**src/rtl/mom_seq.sv**
```systemverilog
// Sequencing controller for the windowed mean / second-moment engines.
// Optional macro GAP_FLUSH_EN adds an idle-gap auto-flush of the window.
module mom_seq #(
    parameter int DATA_WIDTH = 8,
    parameter int WINDOW     = 4,
    parameter int ENG_LAT    = 1,
    parameter int GAP_CYCLES = 1024
) (
    input  logic                      clk,
    input  logic                      rst,
    input  logic                      in_valid,
    output logic                      in_ready,
    input  logic [DATA_WIDTH-1:0]     in_data,
    input  logic                      flush,
    output logic                      eng_en,
    output logic                      eng_rst,
    output logic [DATA_WIDTH-1:0]     eng_data,
    input  logic [DATA_WIDTH-1:0]     eng_mean,
    input  logic [2*DATA_WIDTH-1:0]   eng_m2,
    output logic                      out_valid,
    input  logic                      out_ready,
    output logic [DATA_WIDTH-1:0]     out_mean,
    output logic [2*DATA_WIDTH-1:0]   out_var,
    output logic                      warm
);

    localparam int DW2 = 2 * DATA_WIDTH;
    localparam int FW  = $clog2(WINDOW + 1);
    localparam int WW  = $clog2(ENG_LAT + 1);

    localparam logic [FW-1:0] FILL_MAX  = FW'(WINDOW);
    localparam logic [WW-1:0] WAIT_INIT = WW'(ENG_LAT);
    localparam logic [WW-1:0] WAIT_LAST = WW'(1);

    localparam logic [2:0] FLUSH = 3'd0;
    localparam logic [2:0] IDLE  = 3'd1;
    localparam logic [2:0] ISSUE = 3'd2;
    localparam logic [2:0] WAIT  = 3'd3;
    localparam logic [2:0] OUT   = 3'd4;

    logic [2:0]     state;
    logic [2:0]     nxt;
    logic [FW-1:0]  fill_cnt;
    logic [FW-1:0]  fill_nx;
    logic [WW-1:0]  wait_cnt;
    logic           pend;
    logic           accept;
    logic           gap_hit;
    logic           wait_done;
    logic [DW2-1:0] mean_ext;
    logic [DW2-1:0] sq;
    logic [DW2-1:0] var_c;

    assign eng_en    = (state == ISSUE);
    assign eng_rst   = (state == FLUSH);
    assign out_valid = (state == OUT);
    assign in_ready  = (state == IDLE) && !flush && !pend;
    assign accept    = in_valid && in_ready;

    // wait_cnt holds the count before this cycle's decrement, so reaching 0 means it reads 1 now
    assign wait_done = (wait_cnt == WAIT_LAST);
    assign fill_nx   = (fill_cnt == FILL_MAX) ? fill_cnt : fill_cnt + 1'b1;

    assign mean_ext = DW2'(eng_mean);
    assign sq       = mean_ext * mean_ext;
    assign var_c    = (eng_m2 >= sq) ? eng_m2 - sq : '0;

`ifdef GAP_FLUSH_EN
    localparam int GW = (GAP_CYCLES > 1) ? $clog2(GAP_CYCLES) : 1;
    localparam logic [GW-1:0] GAP_LAST = GW'(GAP_CYCLES - 1);

    logic [GW-1:0] gap_cnt;

    assign gap_hit = (state == IDLE) && !in_valid && (gap_cnt == GAP_LAST);

    always_ff @(posedge clk or negedge rst) begin
        if (!rst) begin
            gap_cnt <= '0;
        end else if (accept || gap_hit) begin
            gap_cnt <= '0;
        end else if (state == IDLE && !in_valid) begin
            gap_cnt <= gap_cnt + 1'b1;
        end
    end
`else
    assign gap_hit = 1'b0;
`endif

    always_comb begin
        nxt = state;
        case (state)
            FLUSH: nxt = IDLE;
            IDLE: begin
                if (flush || pend) begin
                    nxt = FLUSH;
                end else if (in_valid) begin
                    nxt = ISSUE;
                end
            end
            ISSUE: nxt = WAIT;
            WAIT: begin
                if (wait_done) begin
                    nxt = (fill_cnt == FILL_MAX) ? OUT : IDLE;
                end
            end
            OUT: begin
                if (out_ready) begin
                    nxt = IDLE;
                end
            end
            default: nxt = FLUSH;
        endcase
    end

    always_ff @(posedge clk or negedge rst) begin
        if (!rst) begin
            state    <= FLUSH;
            fill_cnt <= '0;
            wait_cnt <= '0;
            pend     <= 1'b0;
            eng_data <= '0;
            out_mean <= '0;
            out_var  <= '0;
            warm     <= 1'b0;
        end else begin
            state <= nxt;
            case (state)
                FLUSH: begin
                    fill_cnt <= '0;
                    warm     <= 1'b0;
                end
                IDLE: begin
                    if (accept) begin
                        eng_data <= in_data;
                    end
                end
                ISSUE: begin
                    fill_cnt <= fill_nx;
                    warm     <= (fill_nx == FILL_MAX);
                    wait_cnt <= WAIT_INIT;
                end
                WAIT: begin
                    wait_cnt <= wait_cnt - 1'b1;
                    if (wait_done && fill_cnt == FILL_MAX) begin
                        out_mean <= eng_mean;
                        out_var  <= var_c;
                    end
                end
                default: ;
            endcase

            // A flush during an in-flight tick is deferred until that tick fully completes
            if (state == FLUSH) begin
                pend <= 1'b0;
            end else if ((flush && (state == ISSUE || state == WAIT || state == OUT)) || gap_hit) begin
                pend <= 1'b1;
            end
        end
    end

endmodule

```
**config.mk**
```make
export PLATFORM = asap7
export DESIGN_NAME = mom_seq
export DESIGN_NICKNAME = d
export VERILOG_FILES = /design/src/rtl/mom_seq.sv
export SDC_FILE = /design/constraint.sdc
export NUM_CORES = 1
export LEC_CHECK = 0
export ABC_AREA = 0
export BUFFER_PORTS_ARGS = -buffer_cell BUFx3_ASAP7_75t_R
export CORE_ASPECT_RATIO = 0.6
export CORE_UTILIZATION = 55
export CORNER = BC
export CTS_CLUSTER_DIAMETER = 15
export DETAILED_ROUTE_END_ITERATION = 12
export HOLD_SLACK_MARGIN = 5.0
export PLACE_DENSITY = 0.77
export SYNTH_ARGS = -nofsm -noshare
export SYNTH_HDL_FRONTEND = slang
export SYNTH_SLANG_ARGS = --single-unit
```
**constraint.sdc**
```tcl
# times in ps, capacitances in fF
create_clock -name clk -period 820 [get_ports clk]
set_input_delay 41 -clock clk [delete_from_list [all_inputs] [get_ports clk]]
set_output_delay 41 -clock clk [all_outputs]
set_load 1 [all_outputs]
```
Yosys cells after proc, flatten, opt, wreduce, memory -nomap -nowiden:

Cells that the tools add are included.

* register bits: 41
* logic and storage cells: 52

* add/sub/neg operators: 3
* multiply operators: 1
* $lt $le $gt $ge: 1
* equality and inequality tests: 9
* multiplexer cells: 13
* reductions and logical operators: 17

Operators with widths (count)
* 3-bit two-way mux: 6
* 16-bit >= comparator: 1
* 8-bit by 8-bit multiplier with 16-bit output: 1
* 16-bit two-way mux: 1
* 16-bit subtractor: 1
* 3-bit one-hot mux with 5 select lines: 1
* 3-bit == test, second input constant: 3
* 3-bit by 2-bit == test with 1-bit output, second input constant: 2
* 3-bit one-hot mux with 2 select lines: 1
* 2-bit nonzero test: 3
* 1-bit logical AND: 5
* 1-bit one-hot mux with 2 select lines: 2
* 2-bit AND reduction: 2
* 3-bit by 1-bit adder with 3-bit output, second input constant: 1
* 3-bit by 1-bit == test with 1-bit output, second input constant: 1
* 3-bit logical NOT: 1
* 1-bit logical OR: 3
* 3-bit by 2-bit inequality test with 1-bit output, second input constant: 1
* 3-bit AND reduction: 1
* 1-bit logical NOT: 2
* 1-bit two-way mux: 2
* 2-bit by 1-bit inequality test with 1-bit output, second input constant: 1
* 2-bit inequality test, second input constant: 1
* 1-bit subtractor, second input constant: 1

Depth between registers and ports, before layout:

Gate-level depths: netlist of run 1.

* depth after elaboration: 6
* depth in mapped cells: 26
* depth with buffers taken out: 24

Least setup slack after synthesis of run 1:

OpenSTA, ideal clock, no wires.

* path kind: input port to flip-flop
* from: input port eng_mean[2]
* to: register out_var[0]
* setup time: 5.3 ps
* data arrival time: 612.9 ps
* data required time: 814.7 ps
* setup slack: 201.9 ps
* stages: 22
* path buffers: 3
* cell sequence: BUFx2 BUFx2 AND2x2 INVx1 FAx1 FAx1 INVx1 FAx1 INVx1 FAx1 FAx1 XOR2x2 XOR2x2 AND2x2 NAND2x1 AO22x1 AOI22x1 OAI21x1 AOI22x1 OR5x1 BUFx6f AO22x2

* longest elaborated chain between the ends: 3

Ends and longest elaborated chain
* start, declared: RTL line 18 `input logic [DATA_WIDTH-1:0] eng_mean,`
* 8-bit by 8-bit multiplier with 16-bit output: RTL line 65 `assign sq = mean_ext * mean_ext;`
* 16-bit >= comparator: RTL line 66 `assign var_c = (eng_m2 >= sq) ? eng_m2 - sq : '0;`
* 16-bit two-way mux: RTL line 66
* end signal, assigned: RTL line 146 `out_var <= var_c;`
* end, declared: RTL line 23 `output logic [2*DATA_WIDTH-1:0] out_var,`

No other way between the ends.
A chain may end at the register's enable or synchronous reset.

Worst setup path in the final report of run 1:

* from: input port eng_mean[3]
* to: register out_var[0]

Same word-level chain as after synthesis.

==> results of run 1 <==
repair_timing:
action / in CTS / in global routing
hold buffers: 0 / 1
setup endpoints to repair: 0 / 0
endpoints found under the hold margin: 0 / 3
routing by layer:
layer  vias to the layer above  part of all wire [%]  track usage (%)  wire length [µm]
M1                        1977                     -                -                 -
M2                        2882                    40             25.1               559
M3                         358                    45             18.8               623
M4                          51                    12             3.14               165
M5                           0                   2.4             1.37                33
M6                           0                     0                0                 0
M7                           -                     0                0                 0
final cells by class:
class	count	area, µm²	area share [%]
Clock buffer	7	0.758	0.996
Clock inverter	1	0.0729	0.0957
Inverter	85	3.72	4.88
Multi-Input combinational cell	400	46.0	60.4
Sequential cell	41	15.5	20.4
Tap cell	62	1.81	2.37
Tie cell	41	1.79	2.36
Timing Repair Buffer	74	6.46	8.48
per-stage QoR:
stage               utilization (%)  setup WS [ps]  hold slack, ps
finish                         63.8            152            13.1
global route                   63.8            130            12.8
CTS                            63.7            165            8.77
detailed placement             63.0            122            47.9
global placement               63.0            137            48.2
floorplan                         -            202            24.1
logic make-up after synthesis:
family          after synthesis  share of synthesized area, %
compound gates              139                          24.3
flops                        41                          23.1
xor+xnor                     42                          10.1
simple gates                187                          25.8
other cells                   1                        0.0649
fa+ha+maj                    32                          8.07
buf+inv                     111                          8.61
power groups by stage:
stage	Sequential, mW	Combinational, mW	Clock (mW)
after global routing	0.117	0.426	0.0494
after CTS	0.115	0.409	0.0471
after detailed placement	0.117	0.407	0
final	0.116	0.409	0.0469
after floorplan	0.113	0.344	0
after global placement	0.117	0.403	0
worst max path at each step:
stage	start	to	slack (ps)	depth (start not counted)
6_report	eng_mean[3]	out_var[0]	152	24
5_1_grt	eng_mean[3]	out_var[7]	130	24
4_1_cts	eng_mean[3]	out_var[3]	165	24
3_5_place_dp	eng_mean[3]	out_var[3]	122	24
3_3_place_gp	eng_mean[3]	out_var[3]	137	24
2_1_floorplan	eng_mean[2]	out_var[0]	202	22
Yosys cell counts, types with 12 or more instances:
master / instances / share of area, %
OA21x2_ASAP7_75t_R: 21 / 3.2
NAND2x1_ASAP7_75t_R: 30 / 3.9
OAI21x1_ASAP7_75t_R: 12 / 2.1
AND3x1_ASAP7_75t_R: 36 / 4.7
MAJx2_ASAP7_75t_R: 15 / 2.9
BUFx2_ASAP7_75t_R: 21 / 2.3
FAx1_ASAP7_75t_R: 17 / 5.2
AO21x1_ASAP7_75t_R: 51 / 6.6
XNOR2x2_ASAP7_75t_R: 27 / 6.4
NOR2x1_ASAP7_75t_R: 17 / 2.2
INVx1_ASAP7_75t_R: 85 / 5.5
OR3x1_ASAP7_75t_R: 12 / 1.6
AND2x2_ASAP7_75t_R: 46 / 6.0
DFFASRHQNx1_ASAP7_75t_R: 41 / 23
worst max-delay path, stage by stage:
cell,delay [ps]
BUFx3_ASAP7_75t_R,25
AND2x2_ASAP7_75t_R,30
INVx1_ASAP7_75t_R,12
FAx1_ASAP7_75t_R,87
INVx1_ASAP7_75t_R,42
AND4x1_ASAP7_75t_R,26
AO21x1_ASAP7_75t_R,13
AO21x1_ASAP7_75t_R,14
AO21x1_ASAP7_75t_R,14
INVx1_ASAP7_75t_R,9
FAx1_ASAP7_75t_R,18
INVx1_ASAP7_75t_R,12
FAx1_ASAP7_75t_R,22
FAx1_ASAP7_75t_R,73
OR2x2_ASAP7_75t_R,34
OA211x2_ASAP7_75t_R,27
INVx1_ASAP7_75t_R,7
AO21x1_ASAP7_75t_R,15
AO22x1_ASAP7_75t_R,22
AOI22x1_ASAP7_75t_R,18
OAI21x1_ASAP7_75t_R,22
AOI22x1_ASAP7_75t_R,10
OR5x1_ASAP7_75t_R,59
AO22x2_ASAP7_75t_R,35
state kept, by name, summed over array words and instances, names as in the netlist:
signal    flops
out_var      16
eng_data      8
out_mean      8
fill_cnt      3
state         3
pend          1
wait_cnt      1
warm          1
==> flow_summary_export.csv, run 1 <==
group,metric,value,unit
global_route,overflow,0,
power,finalPower,0.571,mW
timing,final_min_period_over_clock_period,81.4,%
worst_setup_path,r2r.worst_path.cells,6,
finish,antenna-diode-count,0,
finish,area.growth.synth_to_final,13.0,%
floorplanning,row_count,31,
clock_tree,worst_setup_hold_path_clk_slew,18,ps
finish,fillers,646,
timing,final.setup.tns,0,ps
timing,fmax,1.50,GHz
clock_tree,clk_path_buf_depth,2,
finish,drive_above_1_share,37.1,%
place,place.detailed.instances,702,
logic_synthesis,synthesis.yosys.warnings,1,
timing,clock_skew,2.85,ps
floorplanning,die_height,10.6,µm
finish,finish.instance_area,76.1,µm²
run_status,outcome,"finished clean",
finish,layout.cells.most_common,"INVx1_ASAP7_75t_R",
route,drt-vias-per-instance,7.41,
flow_run,cap_violations,0,
worst_setup_path,crit_path_end_kind,"flip-flop",
floorplanning,coreArea,119,µm²
timing,setup_viol,0,
min_path,endpoint_of_the_worst_hold_timing_path,"state[2]",
logic_synthesis,synth_sequential_area_ratio,23.1,%
floorplanning,design.die.area,172,µm²
timing,timing_max_transition_violations_final,0,
logic_synthesis,avgSynthCellArea,0.122,µm²
place,io_buffer_count,73,
logic_synthesis,synth-seq-cells,41,
route,drt_wl_total,1380,µm
floorplanning,starting_density,56.5,%
place,dp_hpwl,1100,µm
clock_tree,ctsRootBufferMaster,"BUFx4_ASAP7_75t_R",
min_path,worstHoldStart,"out_ready",
clock_tree,cts_max_level,2,
power,netSwitchingFraction,41.2,%
global_route,grt_util_all_layers,9.93,%
power,ir_drop,0.00205,V
power,clock_network_fraction_of_total_power,8.2,%
min_path,hold-path-cell-count,3,
clock_tree,tritoncts_clock_tree,"built",
floorplanning,floorplan.die.width,16.3,µm
worst_setup_path,cp.required,858,ps
worst_setup_path,startpoint_type,"input pin",
clock_tree,clkLatencyLatePin,43,ps
logic_synthesis,asyncSetResetFlopFracSynth,100,%
global_route,vias_in_the_first_global_route,4859,
power,net-switching-power,0.235,mW
worst_setup_path,critical_path_peak_fanout,26,
worst_setup_path,r2r-end,"out_var[0]",
finish,nNetsFinal,702,
logic_synthesis,synth_flop_cell,"DFFASRHQNx1_ASAP7_75t_R",
worst_setup_path,critical_path_arrival,706,ps
power,total_internal_power,0.336,mW
route,drt_iter0_drc,153,
timing,fin_crit,668,ps
clock_tree,postcts_resize_cnt,0,
worst_setup_path,critPathKind,"in2reg",
logic_synthesis,synth.distinct_cells,44,
route,num_vias,5268,
place,gp_congestion,0.573,
logic_synthesis,netlist_instances,553,
finish,instances_no_fill,711,
global_route,pin_count_of_the_biggest_net_entering_global_routing,42,
finish,layout_common_cells,"INVx1_ASAP7_75t_R, BUFx3_ASAP7_75t_R, AO21x1_ASAP7_75t_R",
min_path,worstHoldPathType,"in2reg",
route,drt-wirelength-per-cell,1.94,µm
global_route,global_route_wire_length_before_repair,2250,µm
power,share_seq_of_total_power,20.2,%
logic_synthesis,cell_area_after_synthesis,67.4,µm²
worst_setup_path,reg_to_reg_setup_timing_slack,500,ps
power,power-per-cell-area,7500,nW/µm²
route,final_antenna_violating_net_count,0,
power,p_leak,47.3,nW
clock_tree,cts-buffers-inserted,5,
worst_setup_path,worstReg2RegStart,"state[2]",
power,combinationalPowerShare,71.6,%
route,detail_route.first_pass.iterations,4,
timing,grt_setup_unrepaired,"false",
timing,worst_slew_pin_slew,151,ps
timing,final_hold_vios,0,
timing,relative_slew_slack,52.8,%
floorplanning,floorplan.io_pins,74,
clock_tree,postCtsSetupBuffers,0,
clock_tree,clock_sinks,41,
route,remaining_drc_errors,0,
place,dpl_cell_area,75.2,µm²
Power figures use the tool's default switching activity.
==> inputs of run 2 (changes only) <==
clock period = 685 ps   (was 820 ps; I/O delays follow)
==> flow_summary_export.csv, run 2 (same netlist as run 1, synthesis figures left out) <==
group,metric,value,unit
worst_setup_path,critPathSlowestCell,"FAx1_ASAP7_75t_R",
timing,worst_slew_pin_slew,150,ps
place,dp_hpwl,1120,µm
floorplanning,row_count,31,
finish,top_regs,"out_var: 16 flops, eng_data: 8 flops, out_mean: 8 flops",
worst_setup_path,crit_path_end_kind,"flip-flop",
global_route,vias_in_the_first_global_route,4857,
timing,timing_max_transition_violations_final,0,
worst_setup_path,timing.critical_path.from,"eng_mean[4]",
timing,clock_skew,2.66,ps
finish,largest_register_ff_count,16,
finish,area.growth.synth_to_final,13.3,%
clock_tree,clock_sinks,41,
floorplanning,starting_density,56.5,%
timing,final_min_period_over_clock_period,90.3,%
power,combinationalPowerShare,71.6,%
clock_tree,worst_setup_hold_path_clk_slew,17,ps
floorplanning,floorplan.die.width,16.3,µm
global_route,grt_util_all_layers,10.1,%
finish,antenna-diode-count,0,
clock_tree,tritoncts_clock_tree,"built",
worst_setup_path,cp_slowest_stage_delay,93,ps
route,routedLengthm2,552,µm
worst_setup_path,cpLargestDelayFamily,"adder cells",
route,final_antenna_violating_net_count,0,
worst_setup_path,crit_buf_inv,4,
finish,nNetsFinal,704,
clock_tree,postCtsHoldBufs,1,
min_path,worstHoldPathType,"in2reg",
worst_setup_path,critical_path_arrival,657,ps
worst_setup_path,critical_path_peak_fanout,22,
power,p_leak,47.5,nW
worst_setup_path,path_common_cell,"FAx1_ASAP7_75t_R",
route,detail_route.first_pass.iterations,4,
power,net-switching-power,0.283,mW
clock_tree,clkLatencyLatePin,42,ps
clock_tree,clk_path_buf_depth,2,
power,total_internal_power,0.402,mW
power,clock_network_fraction_of_total_power,8.2,%
finish,layout.cells.most_common,"INVx1_ASAP7_75t_R",
timing,fin_crit,619,ps
timing,final_hold_vios,0,
run_status,outcome,"finished clean",
global_route,pin_count_of_the_biggest_net_entering_global_routing,42,
clock_tree,postCtsSetupBuffers,0,
global_route,overflow,0,
power,netSwitchingFraction,41.3,%
power,power-per-cell-area,8980,nW/µm²
floorplanning,coreArea,119,µm²
finish,layout_common_cells,"INVx1_ASAP7_75t_R, BUFx3_ASAP7_75t_R, AO21x1_ASAP7_75t_R",
place,io_buffer_count,73,
flow_run,cap_violations,0,
timing,final_critical_path_setup_slack,66.2,ps
global_route,global_route_wire_length_before_repair,2310,µm
finish,drive_above_1_share,37.3,%
place,detailedPlace.worstSlack,29.7,ps
finish,fin_util,64.0,%
clock_tree,ctsRootBufferMaster,"BUFx4_ASAP7_75t_R",
power,share_seq_of_total_power,20.2,%
route,num_vias,5264,
worst_setup_path,startpoint_type,"input pin",
route,remaining_drc_errors,0,
route,detailroute.wirelength.m4,152,µm
place,gp_congestion,0.573,
timing,relative_slew_slack,53.0,%
worst_setup_path,cp.required,723,ps
power,finalPower,0.685,mW
floorplanning,die_height,10.6,µm
route,drt-wirelength-per-cell,1.96,µm
floorplanning,floorplan.io_pins,74,
route,drt_wl_total,1390,µm
clock_tree,cts-buffers-inserted,5,
route,dr_wl_m3,659,µm
worst_setup_path,path_cells,"BUFx3 -> INVx1 -> FAx1 -> FAx1 -> INVx1 -> FAx1 -> INVx1 -> FAx1 -> FAx1 -> XOR2x2 -> XOR2x2 -> AND2x2 -> NAND2x1 -> AO22x1 -> AOI22x1 -> OAI21x1 -> AOI22x1 -> OR5x1 -> AO22x2",
timing,grt_setup_unrepaired,"false",
route,drt-vias-per-instance,7.38,
power,ir_drop,0.00273,V
timing,holdWs,7.65,ps
finish,regMostFlops,"out_var",
route,drt_iter0_drc,111,
clock_tree,postcts_resize_cnt,0,
worst_setup_path,worstReg2RegStart,"state[2]",
timing,fmax,1.62,GHz
min_path,worstHoldStart,"out_ready",
worst_setup_path,critPathKind,"in2reg",
timing,setup_viol,0,
floorplanning,design.die.area,172,µm²
clock_tree,cts_max_level,2,
timing,final.setup.tns,0,ps
[run 2: path summary, 6_finish.rpt]
check,end,slack [ps],cells after the start
setup / recovery,out_var[3],66,19
hold / removal,state[2],8,3
setup reg to reg,out_var[0],361,6
hold reg to reg,eng_data[4],48,2
max in group asynchronous,out_mean[7],644,2
min in group asynchronous,out_var[4],9,2
[run 2: tightest hold or removal path, cell delays in order]
cell,delay [ps]
BUFx3_ASAP7_75t_R,9
OR4x1_ASAP7_75t_R,13
NAND2x1_ASAP7_75t_R,6
[run 2: metrics by stage]
step | std cells | area (µm²)
after floorplan | 593 | 69.1
after global placement | 704 | 75.4
after detailed placement | 704 | 75.4
after CTS | 713 | 76.3
after global routing | 713 | 76.3
final | 713 | 76.3
[run 2: layout make-up]
type,count,area (µm²)
clock buffer,7,0.758
clock inverter,1,0.0729
fill,651,43.0
inverter,85,3.72
multi-input combinational,400,46.0
sequential,41,15.5
tap,62,1.81
tie,41,1.79
timing repair buffer,76,6.63
[run 2: power groups by stage]
stage               clock network [mW]  registers (mW)  logic (mW)
floorplan                            0           0.135       0.412
global placement                     0           0.140       0.483
detailed placement                   0           0.140       0.488
CTS                             0.0565           0.138       0.491
global route                    0.0593           0.140       0.512
finish                          0.0562           0.138       0.491
[run 2: layer usage]
metal	GRT usage [%]	share of wire, %
M4	2.50	11
M5	1.30	2.1
M6	0	0
M3	19.5	47
M2	26.0	40
M7	0	0
==> inputs of run 3 (changes only) <==
clock period = 615 ps   (was 685 ps; I/O delays follow)
==> flow_summary_export.csv, run 3 (same netlist as run 1, synthesis figures left out) <==
group,metric,value,unit
run_status,outcome,"finished clean",
floorplanning,design.die.area,172,µm²
route,drt-wirelength-per-cell,1.93,µm
floorplanning,starting_density,56.5,%
place,dp_hpwl,1130,µm
route,num_vias,5364,
finish,layout.cells.most_common,"BUFx3_ASAP7_75t_R",
finish,finish.instance_area,77.4,µm²
finish,fillers,610,
finish,nNetsFinal,717,
worst_setup_path,timing.critical_path.from,"eng_mean[0]",
timing,clock_skew,2.57,ps
clock_tree,tritoncts_clock_tree,"built",
clock_tree,clock_sinks,41,
worst_setup_path,crit_path_end_kind,"flip-flop",
finish,instances_no_fill,725,
power,ir_drop,0.00287,V
worst_setup_path,cp.required,653,ps
route,remaining_drc_errors,0,
worst_setup_path,critical_path_peak_fanout,15,
place,place.detailed.instances,714,
worst_setup_path,critPathKind,"in2reg",
clock_tree,cts-buffers-inserted,5,
timing,relative_slew_slack,51.9,%
floorplanning,row_count,31,
place,gp_congestion,0.575,
floorplanning,coreArea,119,µm²
worst_setup_path,worstReg2RegStart,"state[2]",
clock_tree,worst_setup_hold_path_clk_slew,18,ps
worst_setup_path,path_common_cell,"FAx1_ASAP7_75t_R",
worst_setup_path,critical_path_arrival,607,ps
timing,fmax,1.76,GHz
route,detail_route.first_pass.iterations,4,
global_route,overflow,0,
finish,fin_util,64.9,%
global_route,vias_in_the_first_global_route,4935,
worst_setup_path,reg_to_reg_setup_timing_slack,287,ps
route,final_antenna_violating_net_count,0,
timing,final_hold_vios,0,
timing,timing_max_transition_violations_final,0,
flow_run,cap_violations,0,
worst_setup_path,cpLargestDelayFamily,"adder cells",
worst_setup_path,path_cells,"BUFx3 -> AND2x2 -> XOR2x2 -> XNOR2x2 -> FAx1 -> INVx1 -> FAx1 -> INVx1 -> FAx1 -> FAx1 -> FAx1 -> XOR2x2 -> XOR2x2 -> AND2x2 -> NAND2x1 -> AO22x1 -> AOI22x1 -> OAI21x1 -> AOI22x1 -> OR5x1 -> AO22x2",
timing,grt_setup_unrepaired,"false",
timing,worst_slew_pin_slew,154,ps
min_path,worstHoldPathType,"in2async",
global_route,global_route_wire_length_before_repair,2300,µm
power,power-per-cell-area,9980,nW/µm²
clock_tree,cts_max_level,2,
finish,top_regs,"out_var: 16 flops, eng_data: 8 flops, out_mean: 8 flops",
floorplanning,floorplan.io_pins,74,
clock_tree,clkLatencyLatePin,42,ps
clock_tree,ctsRootBufferMaster,"BUFx4_ASAP7_75t_R",
route,drt-vias-per-instance,7.40,
worst_setup_path,startpoint_type,"input pin",
finish,antenna-diode-count,0,
floorplanning,floorplan.die.width,16.3,µm
clock_tree,clk_path_buf_depth,2,
route,drt_wl_total,1400,µm
timing,setup_viol,0,
floorplanning,die_height,10.6,µm
finish,largest_register_ff_count,16,
power,p_leak,48.4,nW
clock_tree,postcts_resize_cnt,0,
finish,drive_above_1_share,38.5,%
global_route,grt_util_all_layers,10.0,%
timing,fin_crit,569,ps
timing,final.setup.tns,0,ps
worst_setup_path,cp_slowest_stage_delay,60,ps
place,dpl_cell_area,76.3,µm²
route,drt_iter0_drc,124,
finish,regMostFlops,"out_var",
worst_setup_path,critPathSlowestCell,"OR5x1_ASAP7_75t_R",
timing,holdWs,4.30,ps
finish,area.growth.synth_to_final,14.9,%
global_route,pin_count_of_the_biggest_net_entering_global_routing,42,
timing,final_min_period_over_clock_period,92.5,%
place,io_buffer_count,73,
finish,layout_common_cells,"BUFx3_ASAP7_75t_R, INVx1_ASAP7_75t_R, AO21x1_ASAP7_75t_R",
worst_setup_path,crit_buf_inv,3,
## run 3: changes by cell type in the layout (fill, tap and decap cells not counted), sizes merged
cell and change:
BUF +12
## run 3: path summary, 6_finish.rpt
kind                            cells after the start     endpoint
min in group clk                                    3  eng_data[1]
worst max register to register                      6   out_var[0]
max in group asynchronous                           2  out_var[14]
worst min-delay path                                2  fill_cnt[1]
worst min register to register                      2         warm
worst max-delay path                               21   out_var[0]
## run 3: timing repair
action | CTS | global route
hold buffers | 2 | 0
setup buffers | 0 | 2
endpoints found under the setup margin | 0 | 13
endpoints found under the hold margin | 38 | 0
## run 3: cell type report
cell class,instances,area (µm²),area share [%]
clock buffers,6,0.744,0.960
clock inverters,1,0.0729,0.0942
inverters,85,3.72,4.80
multi-input cells,400,46.0,59.4
flip-flops and latches,41,15.5,20.1
well taps,62,1.81,2.34
tie cells,41,1.79,2.32
repair buffers,89,7.76,10.0
## run 3: per-layer routing
layer	vias up	track usage (%)	wire, µm
M1	2005	-	-
M2	2900	26.2	550
M3	410	18.5	622
M4	49	2.98	195
M5	0	1.40	33
M6	0	0	0
M7	-	0	0
## run 3: power breakdown
| part | internal, mW | switching [mW] |
|---|---|---|
| registers | 0.132 | 0.0214 |
| logic | 0.294 | 0.261 |
| clock network | 0.0313 | 0.0332 |
## run 3: per-stage QoR
stage / power, mW / setup slack [ps]
2_1_floorplan: 0.610 / 7.11
3_3_place_gp: 0.698 / -11.4
3_5_place_dp: 0.703 / -26.9
4_1_cts: 0.768 / 18.0
5_1_grt: 0.801 / 26.4
6_report: 0.773 / 46.0
